===== config.mk =====
export PLATFORM = ihp-sg13g2
export DESIGN_NAME = mem_access_stage
export DESIGN_NICKNAME = d
export VERILOG_FILES = /design/src/rtl/mem_access_stage.sv
export SDC_FILE = /design/constraint.sdc
export NUM_CORES = 1
export LEC_CHECK = 0
export BUFFER_PORTS_ARGS = -buffer_cell sg13g2_buf_2
export CAP_MARGIN = 0
export CORE_UTILIZATION = 48
export DETAILED_ROUTE_END_ITERATION = 8
export PLACE_DENSITY = 0.92
export REMOVE_ABC_BUFFERS = 1
export SLEW_MARGIN = 20
export SYNTH_ARGS = -nofsm -noshare
export SYNTH_HDL_FRONTEND = slang
export SYNTH_SLANG_ARGS = --single-unit

===== constraint.sdc =====
create_clock -name clk -period 0.94 [get_ports clk]
set_input_delay 0 -clock clk [delete_from_list [all_inputs] [get_ports clk]]
set_output_delay 0 -clock clk [all_outputs]
set_load 0.01 [all_outputs]

===== src/rtl/mem_access_stage.sv =====
// mem_access_stage: memory (M) stage of the 8-bit pipelined processor.
//
// Samples the EX/MEM bundle every cycle while idle. ALU-only instructions
// pass through with one cycle of latency. Loads and stores are captured,
// issued on a req/ack handshake with variable latency, and presented one
// cycle after the ack. Upstream is stalled while an access is outstanding.
//
// Optional feature: define MEM_TIMEOUT_EN to abort an access that has not
// been acked after TIMEOUT request cycles (mem_err pulses, the instruction
// retires without a register write). Without it, requests wait forever and
// mem_err is tied low.
//
// Ports:
//   clk, reset                       clock, synchronous active-high reset
//   valid_E, flush_M                 live instruction / squash it
//   rd_en_E, wr_en_mem_E             load / store request
//   wr_en_regf_E, mux_out_sel_E,
//   mux_rdata_sel_E, out_port_sel_E  write-back control bits
//   rd_E, alu_out_E, RD2_E,
//   instr_E, IN_PORT_E               EX/MEM data bundle
//   mem_req, mem_we, mem_addr,
//   mem_wdata, mem_ack, mem_rdata    data-memory handshake
//   stall_M                          hold EX/MEM and earlier stages
//   valid_M ... IN_PORT_M            registered bundle to MEM/WB
//   mem_err                          timeout pulse
module mem_access_stage #(
   parameter int unsigned ADDR_W  = 8,
   parameter int unsigned TIMEOUT = 15
) (
   input  logic              clk,
   input  logic              reset,
   input  logic              valid_E,
   input  logic              flush_M,
   input  logic              rd_en_E,
   input  logic              wr_en_mem_E,
   input  logic              wr_en_regf_E,
   input  logic              mux_out_sel_E,
   input  logic              mux_rdata_sel_E,
   input  logic              out_port_sel_E,
   input  logic [1:0]        rd_E,
   input  logic [15:0]       alu_out_E,
   input  logic [15:0]       RD2_E,
   input  logic [15:0]       instr_E,
   input  logic [7:0]        IN_PORT_E,
   output logic              mem_req,
   output logic              mem_we,
   output logic [ADDR_W-1:0] mem_addr,
   output logic [15:0]       mem_wdata,
   input  logic              mem_ack,
   input  logic [15:0]       mem_rdata,
   output logic              stall_M,
   output logic              valid_M,
   output logic              wr_en_regf_M,
   output logic              mux_out_sel_M,
   output logic              mux_rdata_sel_M,
   output logic              out_port_sel_M,
   output logic              rd_en_M,
   output logic [1:0]        ADDER_M,
   output logic [15:0]       read_data_M,
   output logic [15:0]       alu_out_M,
   output logic [15:0]       instr_M,
   output logic [15:0]       RD2_M,
   output logic [7:0]        IN_PORT_M,
   output logic              mem_err
);

   if (TIMEOUT < 1 || TIMEOUT > 255) begin : g_bad_timeout
      $error("mem_access_stage: TIMEOUT must be in 1..255");
   end
   if (ADDR_W < 1 || ADDR_W > 16) begin : g_bad_addr_w
      $error("mem_access_stage: ADDR_W must be in 1..16");
   end

   localparam logic [0:0] StIdle = 1'b0;
   localparam logic [0:0] StReq  = 1'b1;

   logic [0:0]  state_q, state_d;
   logic        valid_q, valid_d;
   // Raw control bits; masked by valid_q on the way out so invalid cycles are bubbles.
   logic        wr_en_regf_q, wr_en_regf_d;
   logic        mux_out_sel_q, mux_out_sel_d;
   logic        mux_rdata_sel_q, mux_rdata_sel_d;
   logic        out_port_sel_q, out_port_sel_d;
   logic        rd_en_q, rd_en_d;
   logic        we_q, we_d;
   logic [1:0]  rd_q, rd_d;
   logic [15:0] alu_q, alu_d;
   logic [15:0] rd2_q, rd2_d;
   logic [15:0] instr_q, instr_d;
   logic [15:0] rdata_q, rdata_d;
   logic [7:0]  in_port_q, in_port_d;

   logic live;
   logic mem_op;
   logic timeout;

   assign live   = valid_E & ~flush_M;
   assign mem_op = live & (rd_en_E | wr_en_mem_E);

`ifdef MEM_TIMEOUT_EN
   logic [7:0] cnt_q, cnt_d;
   logic       err_q;

   // cnt_q equals the number of REQ cycles already spent without an ack.
   always_comb begin
      cnt_d = cnt_q;
      if (state_q == StIdle) begin
         cnt_d = 8'd0;
      end else if (!mem_ack) begin
         cnt_d = cnt_q + 8'd1;
      end
   end

   assign timeout = (state_q == StReq) && (cnt_q == 8'(TIMEOUT - 1));

   always_ff @(posedge clk) begin
      if (reset) begin
         cnt_q <= 8'd0;
         err_q <= 1'b0;
      end else begin
         cnt_q <= cnt_d;
         err_q <= timeout & ~mem_ack;
      end
   end

   assign mem_err = err_q;
`else
   assign timeout = 1'b0;
   assign mem_err = 1'b0;
`endif

   always_comb begin
      state_d         = state_q;
      valid_d         = 1'b0;
      wr_en_regf_d    = wr_en_regf_q;
      mux_out_sel_d   = mux_out_sel_q;
      mux_rdata_sel_d = mux_rdata_sel_q;
      out_port_sel_d  = out_port_sel_q;
      rd_en_d         = rd_en_q;
      we_d            = we_q;
      rd_d            = rd_q;
      alu_d           = alu_q;
      rd2_d           = rd2_q;
      instr_d         = instr_q;
      rdata_d         = rdata_q;
      in_port_d       = in_port_q;
      case (state_q)
         StIdle: begin
            wr_en_regf_d    = wr_en_regf_E;
            mux_out_sel_d   = mux_out_sel_E;
            mux_rdata_sel_d = mux_rdata_sel_E;
            out_port_sel_d  = out_port_sel_E;
            // Load+store together behaves as a store only.
            rd_en_d         = rd_en_E & ~wr_en_mem_E;
            we_d            = wr_en_mem_E;
            rd_d            = rd_E;
            alu_d           = alu_out_E;
            rd2_d           = RD2_E;
            instr_d         = instr_E;
            in_port_d       = IN_PORT_E;
            rdata_d         = 16'h0000;
            valid_d         = live & ~mem_op;
            if (mem_op) begin
               state_d = StReq;
            end
         end
         StReq: begin
            // Ack wins over an expiring timeout in the same cycle.
            if (mem_ack) begin
               state_d = StIdle;
               valid_d = 1'b1;
               rdata_d = rd_en_q ? mem_rdata : 16'h0000;
            end else if (timeout) begin
               state_d      = StIdle;
               valid_d      = 1'b1;
               wr_en_regf_d = 1'b0;
            end
         end
         default: state_d = StIdle;
      endcase
   end

   always_ff @(posedge clk) begin
      if (reset) begin
         state_q         <= StIdle;
         valid_q         <= 1'b0;
         wr_en_regf_q    <= 1'b0;
         mux_out_sel_q   <= 1'b0;
         mux_rdata_sel_q <= 1'b0;
         out_port_sel_q  <= 1'b0;
         rd_en_q         <= 1'b0;
         we_q            <= 1'b0;
         rd_q            <= 2'd0;
         alu_q           <= 16'h0000;
         rd2_q           <= 16'h0000;
         instr_q         <= 16'h0000;
         rdata_q         <= 16'h0000;
         in_port_q       <= 8'h00;
      end else begin
         state_q         <= state_d;
         valid_q         <= valid_d;
         wr_en_regf_q    <= wr_en_regf_d;
         mux_out_sel_q   <= mux_out_sel_d;
         mux_rdata_sel_q <= mux_rdata_sel_d;
         out_port_sel_q  <= out_port_sel_d;
         rd_en_q         <= rd_en_d;
         we_q            <= we_d;
         rd_q            <= rd_d;
         alu_q           <= alu_d;
         rd2_q           <= rd2_d;
         instr_q         <= instr_d;
         rdata_q         <= rdata_d;
         in_port_q       <= in_port_d;
      end
   end

   assign stall_M   = (state_q == StReq);
   assign mem_req   = stall_M;
   assign mem_we    = stall_M & we_q;
   assign mem_addr  = stall_M ? alu_q[ADDR_W-1:0] : '0;
   assign mem_wdata = stall_M ? rd2_q : 16'h0000;

   assign valid_M         = valid_q;
   assign wr_en_regf_M    = valid_q & wr_en_regf_q;
   assign mux_out_sel_M   = valid_q & mux_out_sel_q;
   assign mux_rdata_sel_M = valid_q & mux_rdata_sel_q;
   assign out_port_sel_M  = valid_q & out_port_sel_q;
   assign rd_en_M         = valid_q & rd_en_q;
   assign ADDER_M         = rd_q;
   assign read_data_M     = rdata_q;
   assign alu_out_M       = alu_q;
   assign instr_M         = instr_q;
   assign RD2_M           = rd2_q;
   assign IN_PORT_M       = in_port_q;

endmodule


* Word level (Yosys, flattened, before mapping) *
Index checks and enable logic that the tools add are counted.

word-level totals
  bits in registers = 82
  bits of input ports = 85
  output and inout port bits = 108
  logic and storage cells = 41

cells by class
  equality and inequality tests = 1
  multiplexer cells = 11
  bitwise logic cells = 15

operators by type and width
  cell                                    number
  16-bit 2-to-1 mux                       3
  16-bit one-hot mux with 2 select lines  1
  1-bit bitwise AND                       10
  8-bit 2-to-1 mux                        1
  1-bit 2-to-1 mux                        4
  1-bit inverter                          4
  1-bit one-hot mux with 2 select lines   2
  2-bit != test (second input constant)   1
  1-bit OR                                1

* Longest topological paths before layout *
Gate-level depths: netlist (run 1).

  depth after elaboration = 6
  gate-level depth with buffers = 6
  depth with buffers taken out = 3

* Least setup slack after synthesis (run 1) *
Ideal clock, no wire load.

  kind = register -> register
  start = register state_q, in the netlist mem_req
  end = register rdata_q[10], in the netlist read_data_M[10]
  library setup time = 116 ps
  data arrival time = 750 ps
  data required time = 824 ps
  setup slack = 74 ps
  stages on the path, launching flop included = 7
  buffers on the path = 3
  period minus slack after synthesis = 866 ps
  path through = dfrbpq_1 -> buf_8 -> nand2b_2 -> buf_4 -> nor2_2 -> buf_8 -> a21o_1

on the way
  cells in the longest elaborated chain, start to end = 2
  elaborated cells on any way between the ends = 3
  classes of those cells = eq/ne (1); mux (1); bitwise (1)

ends and longest elaborated chain
  item                                    line  RTL
  start, declared                         77    logic [0:0] state_q, state_d;
  start signal, assigned                  185   state_q <= StIdle;
  start signal, assigned                  200   state_q <= state_d;
  1-bit inverter (no line)                --
  16-bit one-hot mux with 2 select lines  147   case (state_q)
  end signal, assigned                    212   rdata_q <= rdata_d;
  end, declared                           90    logic [15:0] rdata_q, rdata_d;

Several ways; a longest one is shown, not always the timed one.
A chain may end at the register's enable or synchronous reset.

* Final worst setup path (run 1) *
  start = register state_q, in the netlist mem_req
  end = output mem_addr[0]

on the way
  cells in the longest elaborated chain, start to end = 1

ends and longest elaborated chain
  item              line  RTL
  8-bit 2-to-1 mux  220   assign mem_addr = stall_M ? alu_q[ADDR_W-1:0] : '0;
  end, declared     47    output logic [ADDR_W-1:0] mem_addr,

Every way passes these cells.

==> results.md, run 1 <==
- Clock Path Buffers: 2
- Critical path, cell by cell: buf_8 > buf_16 > buf_8 > nand2_2 > inv_2 > buf_8
- Synth cell types: 22
- #FFs+latches synth: 82
- Cell family with most CP delay: buffers and inverters
- H-tree level count: 4
- Reg2reg start: mem_req
- Clock power share: 0.280
- Initial DRC count: 539
- Synth Instances: approximately 400
- Worst-margin pin slew: 0.224 ns
- Internal power: 6850 uW
- CTS root buffer: buf_4
- Core area: around 13000 um2
- Routed Metal2 length: between 10000 and 15000 um
- Worst EP arrival: between 0.9 and 1 ns
- Layout fillers: 317
- Fin. Hold Viols: 0
- Final WS setup: -0.0450 ns
- Outcome: finished, violations left
- First-pass GRT wire length: 34800 um
- Dpl cells: about 680
- Critical Path Sink Type: output port
- Design Power: around 8500 uW
- Combinational cell fraction of total power: 0.132
- DRC violations left: 0
- DR WL Metal4: 3180 um
- Gp weighted congestion: about 0.60
- WL per Instance: 33.1 um
- Required @ worst endpoint: 0.94 ns
- Failing checks: fanout limit, setup timing
- Reg power frac: 0.588
- Tap cell count: 0
- Hold Path Class: primary input to flip-flop
- Layout area overhead: 82.5%
- Share of cells above drive strength 1: 0.367
- Die Wd: 153 um
- Post-synth top area share: 0.605
- Num rows: 30
- CP peak stage delay: 0.22 ns
- Leading area contributor after synthesis: dfrbpq_1
- Setup Slack @ Placement: 0.0705 ns
- Antenna violations before repair: 0
- Maxcap violations: 0
- Port bufs: 191
- Worst R2R Setup Slack: -0.05 ns
- Worst path bufs/invs: 5
- Vias in the first global route: 4302
- Maximum fanout along the worst path: 7
- Die area: roughly 23000 um2
- Crit Path Class: flip-flop to output port
- Post-route ant nets: 0
- Synth top area cells: dfrbpq_1, a21oi_1, nand2b_1, nand2_1, inv_1
- Worst clock skew: 0.00612 ns
- TritonCTS buffer count: 17
- Most used cell, CP: buf_8
- Switching power: 1630 uW
- Pins over their slew limit: 0
- Crit. Startpoint: mem_req
- Dpl hpwl: 13700 um
- Worst r2r dst: ADDER_M[1]
- RSZ-0062 raised after global routing: yes
- CTS tree: done
- Initial core utilization: 0.500
- CTS Sinks: 82
- CP startpoint kind: flip-flop
- PwrDens: 700 nW/um2
- Leakage power: approximately 0.23 uW
- Global-route usage over all layers: 0.136
- Mapped Area: 6640 um2
- Clock transition at the registers of the reported paths: 0.04 ns
- Rel. slew slack: 0.911
- Post-synthesis sequential area ratio: 0.605
- Die Span Y: 153 um
- Sw Share: 0.192
- Pins over their fanout limit: 1
- Post-route cell area: around 12000 um2
- Crit-path slowest cell: dfrbpq_2
- Yosys Warn Count: 1
- Peak supply drop: 20500 uV
- Fin crit period: between 0.9 and 1 ns
- Syn_area_per_cell: 16.9 um2
- Final setup vio count: 31
- Worst-Skew Late Latency: 0.34 ns
- Via count: 4798
- N_diodes: 0
- Final WL: 27500 um
- Critical Path Stages: 6
- Pin count of the biggest net entering global routing: 17
- Routed vias/inst: slightly below 6
- Hold slack: roughly 0.23 ns
- Fmax achieved: slightly above 1 GHz
- Nets: just over 900
- 1st-pass router iterations: 4
- WL Metal3: about 9500 um
- Ports: 193
- Worst reg2reg path depth: 7
- Gr ovfl total: 0
- Fin crit share: 1.05
- Setup crit end: mem_addr[0]
- DP Area: just over 9000 um2
- Final non-filler cell total: 832
## final cells by class
type / instances / area (um2) / area share
Tie cell: 83 / 602 / 0.0497
Clock inverter: 14 / 76.2 / 0.00628
Timing Repair Buffer: 355 / 4490 / 0.370
Multi-Input combinational cell: 240 / 2290 / 0.189
Sequential cell: 82 / 4020 / 0.331
Inverter: 41 / 259 / 0.0214
Clock buffer: 17 / 392 / 0.0323
## worst min-delay path by stage
stage	to	slack (ns)	startpoint	cells after the start
2_1_floorplan	ADDER_M[0]	0.05	reset	1
3_3_place_gp	RD2_M[7]	0.18	RD2_E[7]	3
3_5_place_dp	RD2_M[4]	0.18	RD2_E[4]	3
4_1_cts	read_data_M[8]	0.21	mem_rdata[8]	3
5_1_grt	wr_en_regf_q	0.21	wr_en_regf_E	4
6_report	instr_M[3]	0.23	instr_E[3]	4
## tightest hold or removal path, delay by kind of cell
family          cells  cell delay [ns]
compound gates      1             0.05
simple gates        1             0.03
buf+inv             2             0.44
## repair_timing
item                       CTS  global route
resized for setup           60            58
pin swaps                    0             4
hold buffers                84             0
setup endpoints to repair   27            59
hold endpoints to repair    82             0
setup buffers               25            16
## power groups by stage
stage / clock network (uW) / logic [uW] / registers (uW)
finish: 2380 / 1120 / 4990
CTS: 2320 / 953 / 4970
global placement: 0 / 634 / 5000
detailed placement: 0 / 653 / 5010
global route: 2520 / 1180 / 5000
floorplan: 0 / 214 / 5050
## sequential cells by signal (all words and copies together) (netlist names)
| name | flops |
|---|---|
| rd_en_q | 1 |
| read_data_M | 16 |
| ADDER_M | 2 |
| valid_M | 1 |
| we_q | 1 |
| RD2_M | 16 |
| IN_PORT_M | 8 |
| out_port_sel_q | 1 |
| mux_out_sel_q | 1 |
| wr_en_regf_q | 1 |
| mem_req | 1 |
| instr_M | 16 |
| mux_rdata_sel_q | 1 |
| alu_out_M | 16 |
## Yosys cell counts
library cell / count
tielo: 1
nand3_1: 1
o21ai_1: 2
buf_2: 8
dfrbpq_1: 82
buf_4: 1
inv_1: 41
nor2_2: 1
nor2b_1: 1
a21o_1: 16
nand3b_1: 1
a22oi_1: 1
nand2b_2: 1
nand2_1: 65
buf_8: 2
nand2b_1: 63
nor3_1: 16
tiehi: 1
nor2_1: 4
buf_1: 18
and2_1: 5
a21oi_1: 63
## cells by family (layout without fill, tap and decap cells)
| group | Yosys count | after routing | synth area share |
|---|---|---|---|
| other | 2 | 83 | 0.00219 |
| AND/OR/NAND/NOR | 158 | 158 | 0.199 |
| AO/OA/AOI/OAI | 82 | 82 | 0.121 |
| flip-flops | 82 | 82 | 0.605 |
| buffers and inverters | 70 | 427 | 0.0735 |
## cell usage in the layout, fill, tap and decap left out, types with 37 or more instances in the layout
cell             n
a21oi_1         58
buf_1           42
buf_2          186
buf_8           51
dfrbpq_1        81
dlygate4sd3_1   84
inv_1           37
nand2_1         37
nand2b_1        62
tiehi           82
## per-stage QoR
| step | setup TNS [ns] | utilization |
|---|---|---|
| global placement | 0 | 0.694 |
| floorplan | -79.54 | - |
| global route | -2.73 | 0.913 |
| finish | -0.786 | 0.913 |
| CTS | -0.641 | 0.876 |
| detailed placement | 0 | 0.694 |
## metal layers
metal | global-route usage | part of all wire | vias to the layer above
Metal2 | 0.388 | 0.54 | 2309
Metal4 | 0.0202 | 0.12 | 6
Metal1 | - | - | 2081
Metal5 | 0 | 0.00051 | -
Metal3 | 0.167 | 0.35 | 402
Power figures use the tool's default switching activity.
==> run 2, diff against run 1 <==
- ABC_AREA: not set -> 1
==> run 2 against run 1 <==
Against the previous run: the flow still finishes with violations (fanout limit, setup timing); worst hold slack worse by 0.013 ns; combinational power down 4%; wire length shrank 2.9%; maximum frequency up 0.48%; via count is 3.2% higher; setup slack improved by 0.0047 ns; total power down 0.34%; global-route usage is 0.45 points higher; sequential power hardly changed; register-to-register slack hardly changed; synthesized cell count rose by 2.0%; critical path depth up 3; critical endpoint is now alu_out_M[1].
==> results.md, run 2 <==
- Outcome: finished, violations left
- Failing checks: fanout limit, setup timing
- Maximum fanout along the worst path: 8
- Worst reg2reg path depth: 9
- Global-route usage over all layers: 0.141
- Die area: 23400 um2
- Die Wd: between 150 and 200 um
- Pin count of the biggest net entering global routing: 17
- Synth cell types: 19
- Antenna violations before repair: 0
- Fin crit share: 1.04
- Vias in the first global route: 4450
- Crit. Startpoint: mem_req
- Final setup TNS: -0.387 ns
- Final WS setup: -0.0403 ns
- CTS tree: done
- Rel. slew slack: 0.919
- Critical Path Sink Type: flip-flop
- Most instantiated cells after synthesis: dfrbpq_1, a21oi_1, inv_1, nand2_1, o21ai_1
- Post-synthesis sequential area ratio: 0.601
- Leakage power: approximately 0.24 uW
- Synth Instances: 402
- Post-synth top area share: 0.601
- Share of cells above drive strength 1: 0.370
- PwrDens: roughly 700 nW/um2
- N_diodes: 0
- Die Span Y: 153 um
- DRC violations left: 0
- Worst R2R Setup Slack: -0.04 ns
- Primary FF master, synth: dfrbpq_1
- Reg2reg start: mem_req
- Post-route ant nets: 0
- Gp weighted congestion: approximately 0.59
- CTS root buffer: buf_4
- Mapped Area: around 6700 um2
- Final setup vio count: 23
- TritonCTS buffer count: 17
- Syn_area_per_cell: approximately 17 um2
- Worst-margin pin slew: 0.204 ns
- Setup crit end: alu_out_M[1]
- Routed vias/inst: just under 6
- CP startpoint kind: flip-flop
- Via count: 4953
- Commonest non-fill, non-tap cell in the layout: buf_2
- Core area: about 13000 um2
- DP Area: 9150 um2
- Maxcap violations: 0
- Final core utilization: 0.887
- Tap cell count: 0
- Pins over their slew limit: 0
- Fin crit period: 0.980 ns
- Hold Path Class: primary input to flip-flop
- Yosys Warn Count: 1
- 1st-pass router iterations: 5
- H-tree level count: 4
- Initial DRC count: 581
- Port bufs: 191
- Synth top area cells: dfrbpq_1, a21oi_1, nand2_1, inv_1, o21ai_1
- Gr ovfl total: 0
- Clock Path Buffers: 2
- Most frequent cells in the layout: buf_2, dlygate4sd3_1, tiehi
- Worst EP arrival: 1.19 ns
- Final WL: 26700 um
- Fmax achieved: slightly above 1 GHz
- CTS Sinks: 82
- Clock transition at the registers of the reported paths: 0.04 ns
- RSZ-0062 raised after global routing: yes
- Nets: 911
- Crit Path Class: flip-flop to flip-flop
- Worst r2r dst: alu_out_M[1]
- Worst clock skew: ~0.0074 ns
- WL per Instance: 31.9 um
- Initial core utilization: 0.501
- Required @ worst endpoint: ~1.2 ns
- Dpl hpwl: 14400 um
- Peak supply drop: about 14000 uV
- Post-route cell area: 11800 um2
- Layout area overhead: 76.9%
- Ports: 193
- #FFs+latches synth: 82
- First-pass GRT wire length: 36000 um
- Num rows: 30
- Leading area contributor after synthesis: dfrbpq_1
- Fin. Hold Viols: 0
- Pins over their fanout limit: 1
- Design Power: 8460 uW
- Cell with the most instances after synthesis: dfrbpq_1
- Worst-Skew Late Latency: between 0.3 and 0.4 ns
## run 2: cell types whose count changed after synthesis, sizes merged, moves of 2 or more
cell	previous run	this run
inv	41	72
nand3	1	17
and2	5	0
nand2b	64	0
a21oi	63	82
a21o	16	0
nand2	65	75
nor3	16	0
o21ai	2	38
nor2	5	3
## run 2: cell type report
| cell class | count | area [um2] |
|---|---|---|
| tie cells | 83 | 602 |
| inverters | 72 | 432 |
| clock buffers | 17 | 392 |
| clock inverters | 14 | 76.2 |
| repair buffers | 353 | 4260 |
| fillers | 337 | 1510 |
| flip-flops and latches | 82 | 4020 |
| multi-input cells | 217 | 2050 |
## run 2: layer usage
metal / GRT usage / wire length, um
Metal4: 0.0172 / 3380
Metal3: 0.183 / 10000
Metal5: 0 / 90
Metal2: 0.390 / 13200
## run 2: what timing repair did
action                                 4_1_cts  5_1_grt
gates cloned                                 0        0
setup buffers                               22       11
pin swaps                                    0        6
endpoints found under the hold margin       82        0
hold buffers                                84        0
resized for setup                           53       45
setup endpoints to repair                   28       70
## run 2: cells by family after synthesis
group / count (synthesis) / share of synthesized area
AO/OA/AOI/OAI: 120 / 0.171
buffers and inverters: 101 / 0.108
AND/OR/NAND/NOR: 97 / 0.118
flip-flops: 82 / 0.601
other: 2 / 0.00217
## run 2: through the flow
step,hold slack [ns],cells,setup WS [ns]
after floorplan,0.0499,454,-1.25
after global placement,0.175,693,0.118
after detailed placement,0.176,695,-0.0112
after CTS,0.205,832,-0.0183
after global routing,0.201,838,-0.0869
final,0.214,838,-0.0403
## run 2: worst min-delay path by stage
| stage | from | end | depth (start not counted) |
|---|---|---|---|
| 2_1_floorplan | reset | read_data_M[10] | 1 |
| 3_3_place_gp | mem_rdata[14] | read_data_M[14] | 3 |
| 3_5_place_dp | mem_rdata[7] | read_data_M[7] | 3 |
| 4_1_cts | mem_rdata[10] | read_data_M[10] | 4 |
| 5_1_grt | mem_rdata[5] | read_data_M[5] | 4 |
| 6_report | RD2_E[14] | RD2_M[14] | 4 |
## run 2: report_power, final
| part | internal, uW | switching, uW |
|---|---|---|
| clock network | 1330 | 1040 |
| logic | 555 | 524 |
| registers | 4910 | 90.0 |
## run 2: worst max-delay path: stages, from the launching register on
cell      delay, ns
dfrbpq_2       0.20
buf_8          0.10
buf_16         0.08
buf_16         0.07
nand2_2        0.05
buf_1          0.08
buf_2          0.08
buf_1          0.06
buf_2          0.07
a21oi_2        0.06
==> run 3, diff against run 2 <==
- CORE_UTILIZATION: 48 -> 43
- PLACE_DENSITY: 0.92 -> 0.88
- clock period: 0.94 -> 0.9 ns (I/O delays scaled with it)
==> run 3 against run 2 <==
Against the previous run: the run still ends with fanout limit, setup timing unresolved; utilization down 11 points; sequential share of layout area up 0.52 points; flip-flop and latch count did not move; wire length fell by 16%; critical path depth is 3 lower; worst hold slack worse by 0.0046 ns.
==> results.md, run 3 (same netlist as run 2, synthesis figures left out) <==
- Fmax achieved: 1.07 GHz
- Die Span Y: around 160 um
- Initial DRC count: 278
- Fin. Hold Viols: 0
- Post-route cell area: 11600 um2
- Leakage power: 0.341 uW
- Layout area overhead: 74.2%
- Critical path, cell by cell: buf_8 > buf_16 > buf_16 > nand2_2 > inv_2 > buf_8
- DP Area: 9160 um2
- 1st-pass router iterations: 4
- Maximum fanout along the worst path: 6
- Pins over their slew limit: 0
- Nets: 903
- TritonCTS buffer count: 17
- Worst hold endpoint: read_data_M[11]
- Port bufs: roughly 190
- Post-route ant nets: 0
- Most frequent cells in the layout: buf_2, dlygate4sd3_1, tiehi
- Worst path bufs/invs: 5
- Rel. slew slack: 0.906
- WL per Instance: between 20 and 30 um
- Outcome: finished, violations left
- Gr ovfl total: 0
- Share of cells above drive strength 1: 0.367
- Layout fillers: 537
- Worst-margin pin slew: 0.237 ns
- Fin crit share: 1.04
- Routed vias/inst: 5.11
- Crit Path Class: flip-flop to output port
- Worst r2r dst: read_data_M[2]
- CTS tree: done
- Via count: 4245
- Global-route usage over all layers: 0.115
- Die area: 25500 um2
- PwrDens: 745 nW/um2
- Commonest non-fill, non-tap cell in the layout: buf_2
- Min-delay src: mem_rdata[11]
- Final WL: approximately 22000 um
- Fin crit period: roughly 0.93 ns
- Hold slack: roughly 0.21 ns
- Final setup vio count: 13
- Pin count of the biggest net entering global routing: 17
- N_diodes: 0
- Worst R2R Setup Slack: 0 ns
- Vias in the first global route: 4329
- Crit-path slowest cell: dfrbpq_2
- Tap cell count: 0
- Pins over their fanout limit: 1
- CP startpoint kind: flip-flop
- H-tree level count: 4
- CTS root buffer: buf_4
- Maxcap violations: 0
- Cell family with most CP delay: buffers and inverters
- Worst-Skew Late Latency: around 0.34 ns
- Dpl hpwl: ~14000 um
- Ports: 193
- Gp weighted congestion: 0.596
- Core area: 15000 um2
- Worst Hold Path Cells: 4
- Initial core utilization: 0.444
- Failing checks: fanout limit, setup timing
- Worst EP arrival: approximately 0.93 ns
- Final WS setup: -0.0340 ns
- CP peak stage delay: 0.21 ns
- Die Wd: 160 um
- Clock transition at the registers of the reported paths: around 0.040 ns
- RSZ-0062 raised after global routing: yes
- Antenna violations before repair: 0
- Hold Path Class: primary input to flip-flop
- CTS Sinks: 82
- DRC violations left: 0
- Worst clock skew: 0.00752 ns
- Final core utilization: 0.774
- Crit. Startpoint: mem_req
- Worst reg2reg path depth: 6
- Required @ worst endpoint: 0.90 ns
- Final setup TNS: -0.260 ns
- Clock Path Buffers: 2
- Num rows: 32
- Peak supply drop: 16900 uV
- Reg2reg start: mem_req
- Critical Path Sink Type: output port
- First-pass GRT wire length: 32500 um
## run 3: where the power goes
group | internal [uW] | total, uW | switching (uW)
registers | 5130 | 5210 | 79.1
logic | 560 | 1050 | 485
clock network | 1390 | 2420 | 1040
## run 3: final cells by class
type / instances / area (um2) / area share
Tie cell: 83 / 602 / 0.0517
Timing Repair Buffer: 345 / 4110 / 0.353
Sequential cell: 82 / 4020 / 0.345
Clock inverter: 14 / 76.2 / 0.00654
Clock buffer: 17 / 392 / 0.0337
Inverter: 72 / 432 / 0.0371
Multi-Input combinational cell: 217 / 2020 / 0.173
## run 3: per-layer routing
metal / track usage / wire [um] / up-vias
Metal3: 0.160 / 8910 / 187
Metal5: 0.00343 / 192 / -
Metal2: 0.309 / 11900 / 1948
Metal1: - / - / 2100
Metal4: 0.00728 / 1390 / 10
## run 3: what timing repair did
| action | CTS | global route |
|---|---|---|
| endpoints found under the hold margin | 82 | 0 |
| gates resized for setup | 37 | 48 |
| endpoints found under the setup margin | 26 | 65 |
| cloned | 0 | 0 |
| setup buffers | 14 | 9 |
| pin swaps | 1 | 2 |
| hold buffers | 84 | 0 |
## run 3: worst reg2reg max path: stages (launching register included)
cell and delay [ns]:
dfrbpq_2 0.21, buf_1 0.09, nand2_2 0.06, nor2_2 0.15, buf_8 0.13, nand2_1 0.06, a21oi_1 0.07
## run 3: per-stage QoR
| step | cells | setup slack (ns) | total power (uW) |
|---|---|---|---|
| 2_1_floorplan | 454 | -1.29 | 5490 |
| 3_3_place_gp | 695 | 0.0948 | 5900 |
| 3_5_place_dp | 695 | 0.0369 | 5930 |
| 4_1_cts | 824 | -0.0409 | 8610 |
| 5_1_grt | 830 | -0.106 | 8970 |
| 6_report | 830 | -0.0340 | 8680 |
## run 3: how the worst max path moves through the flow
stage | end | cells after the start
global placement | read_data_M[4] | 5
finish | mem_wdata[1] | 6
CTS | mem_addr[2] | 6
detailed placement | instr_M[2] | 5
global route | mem_wdata[6] | 6
floorplan | mem_req | 4
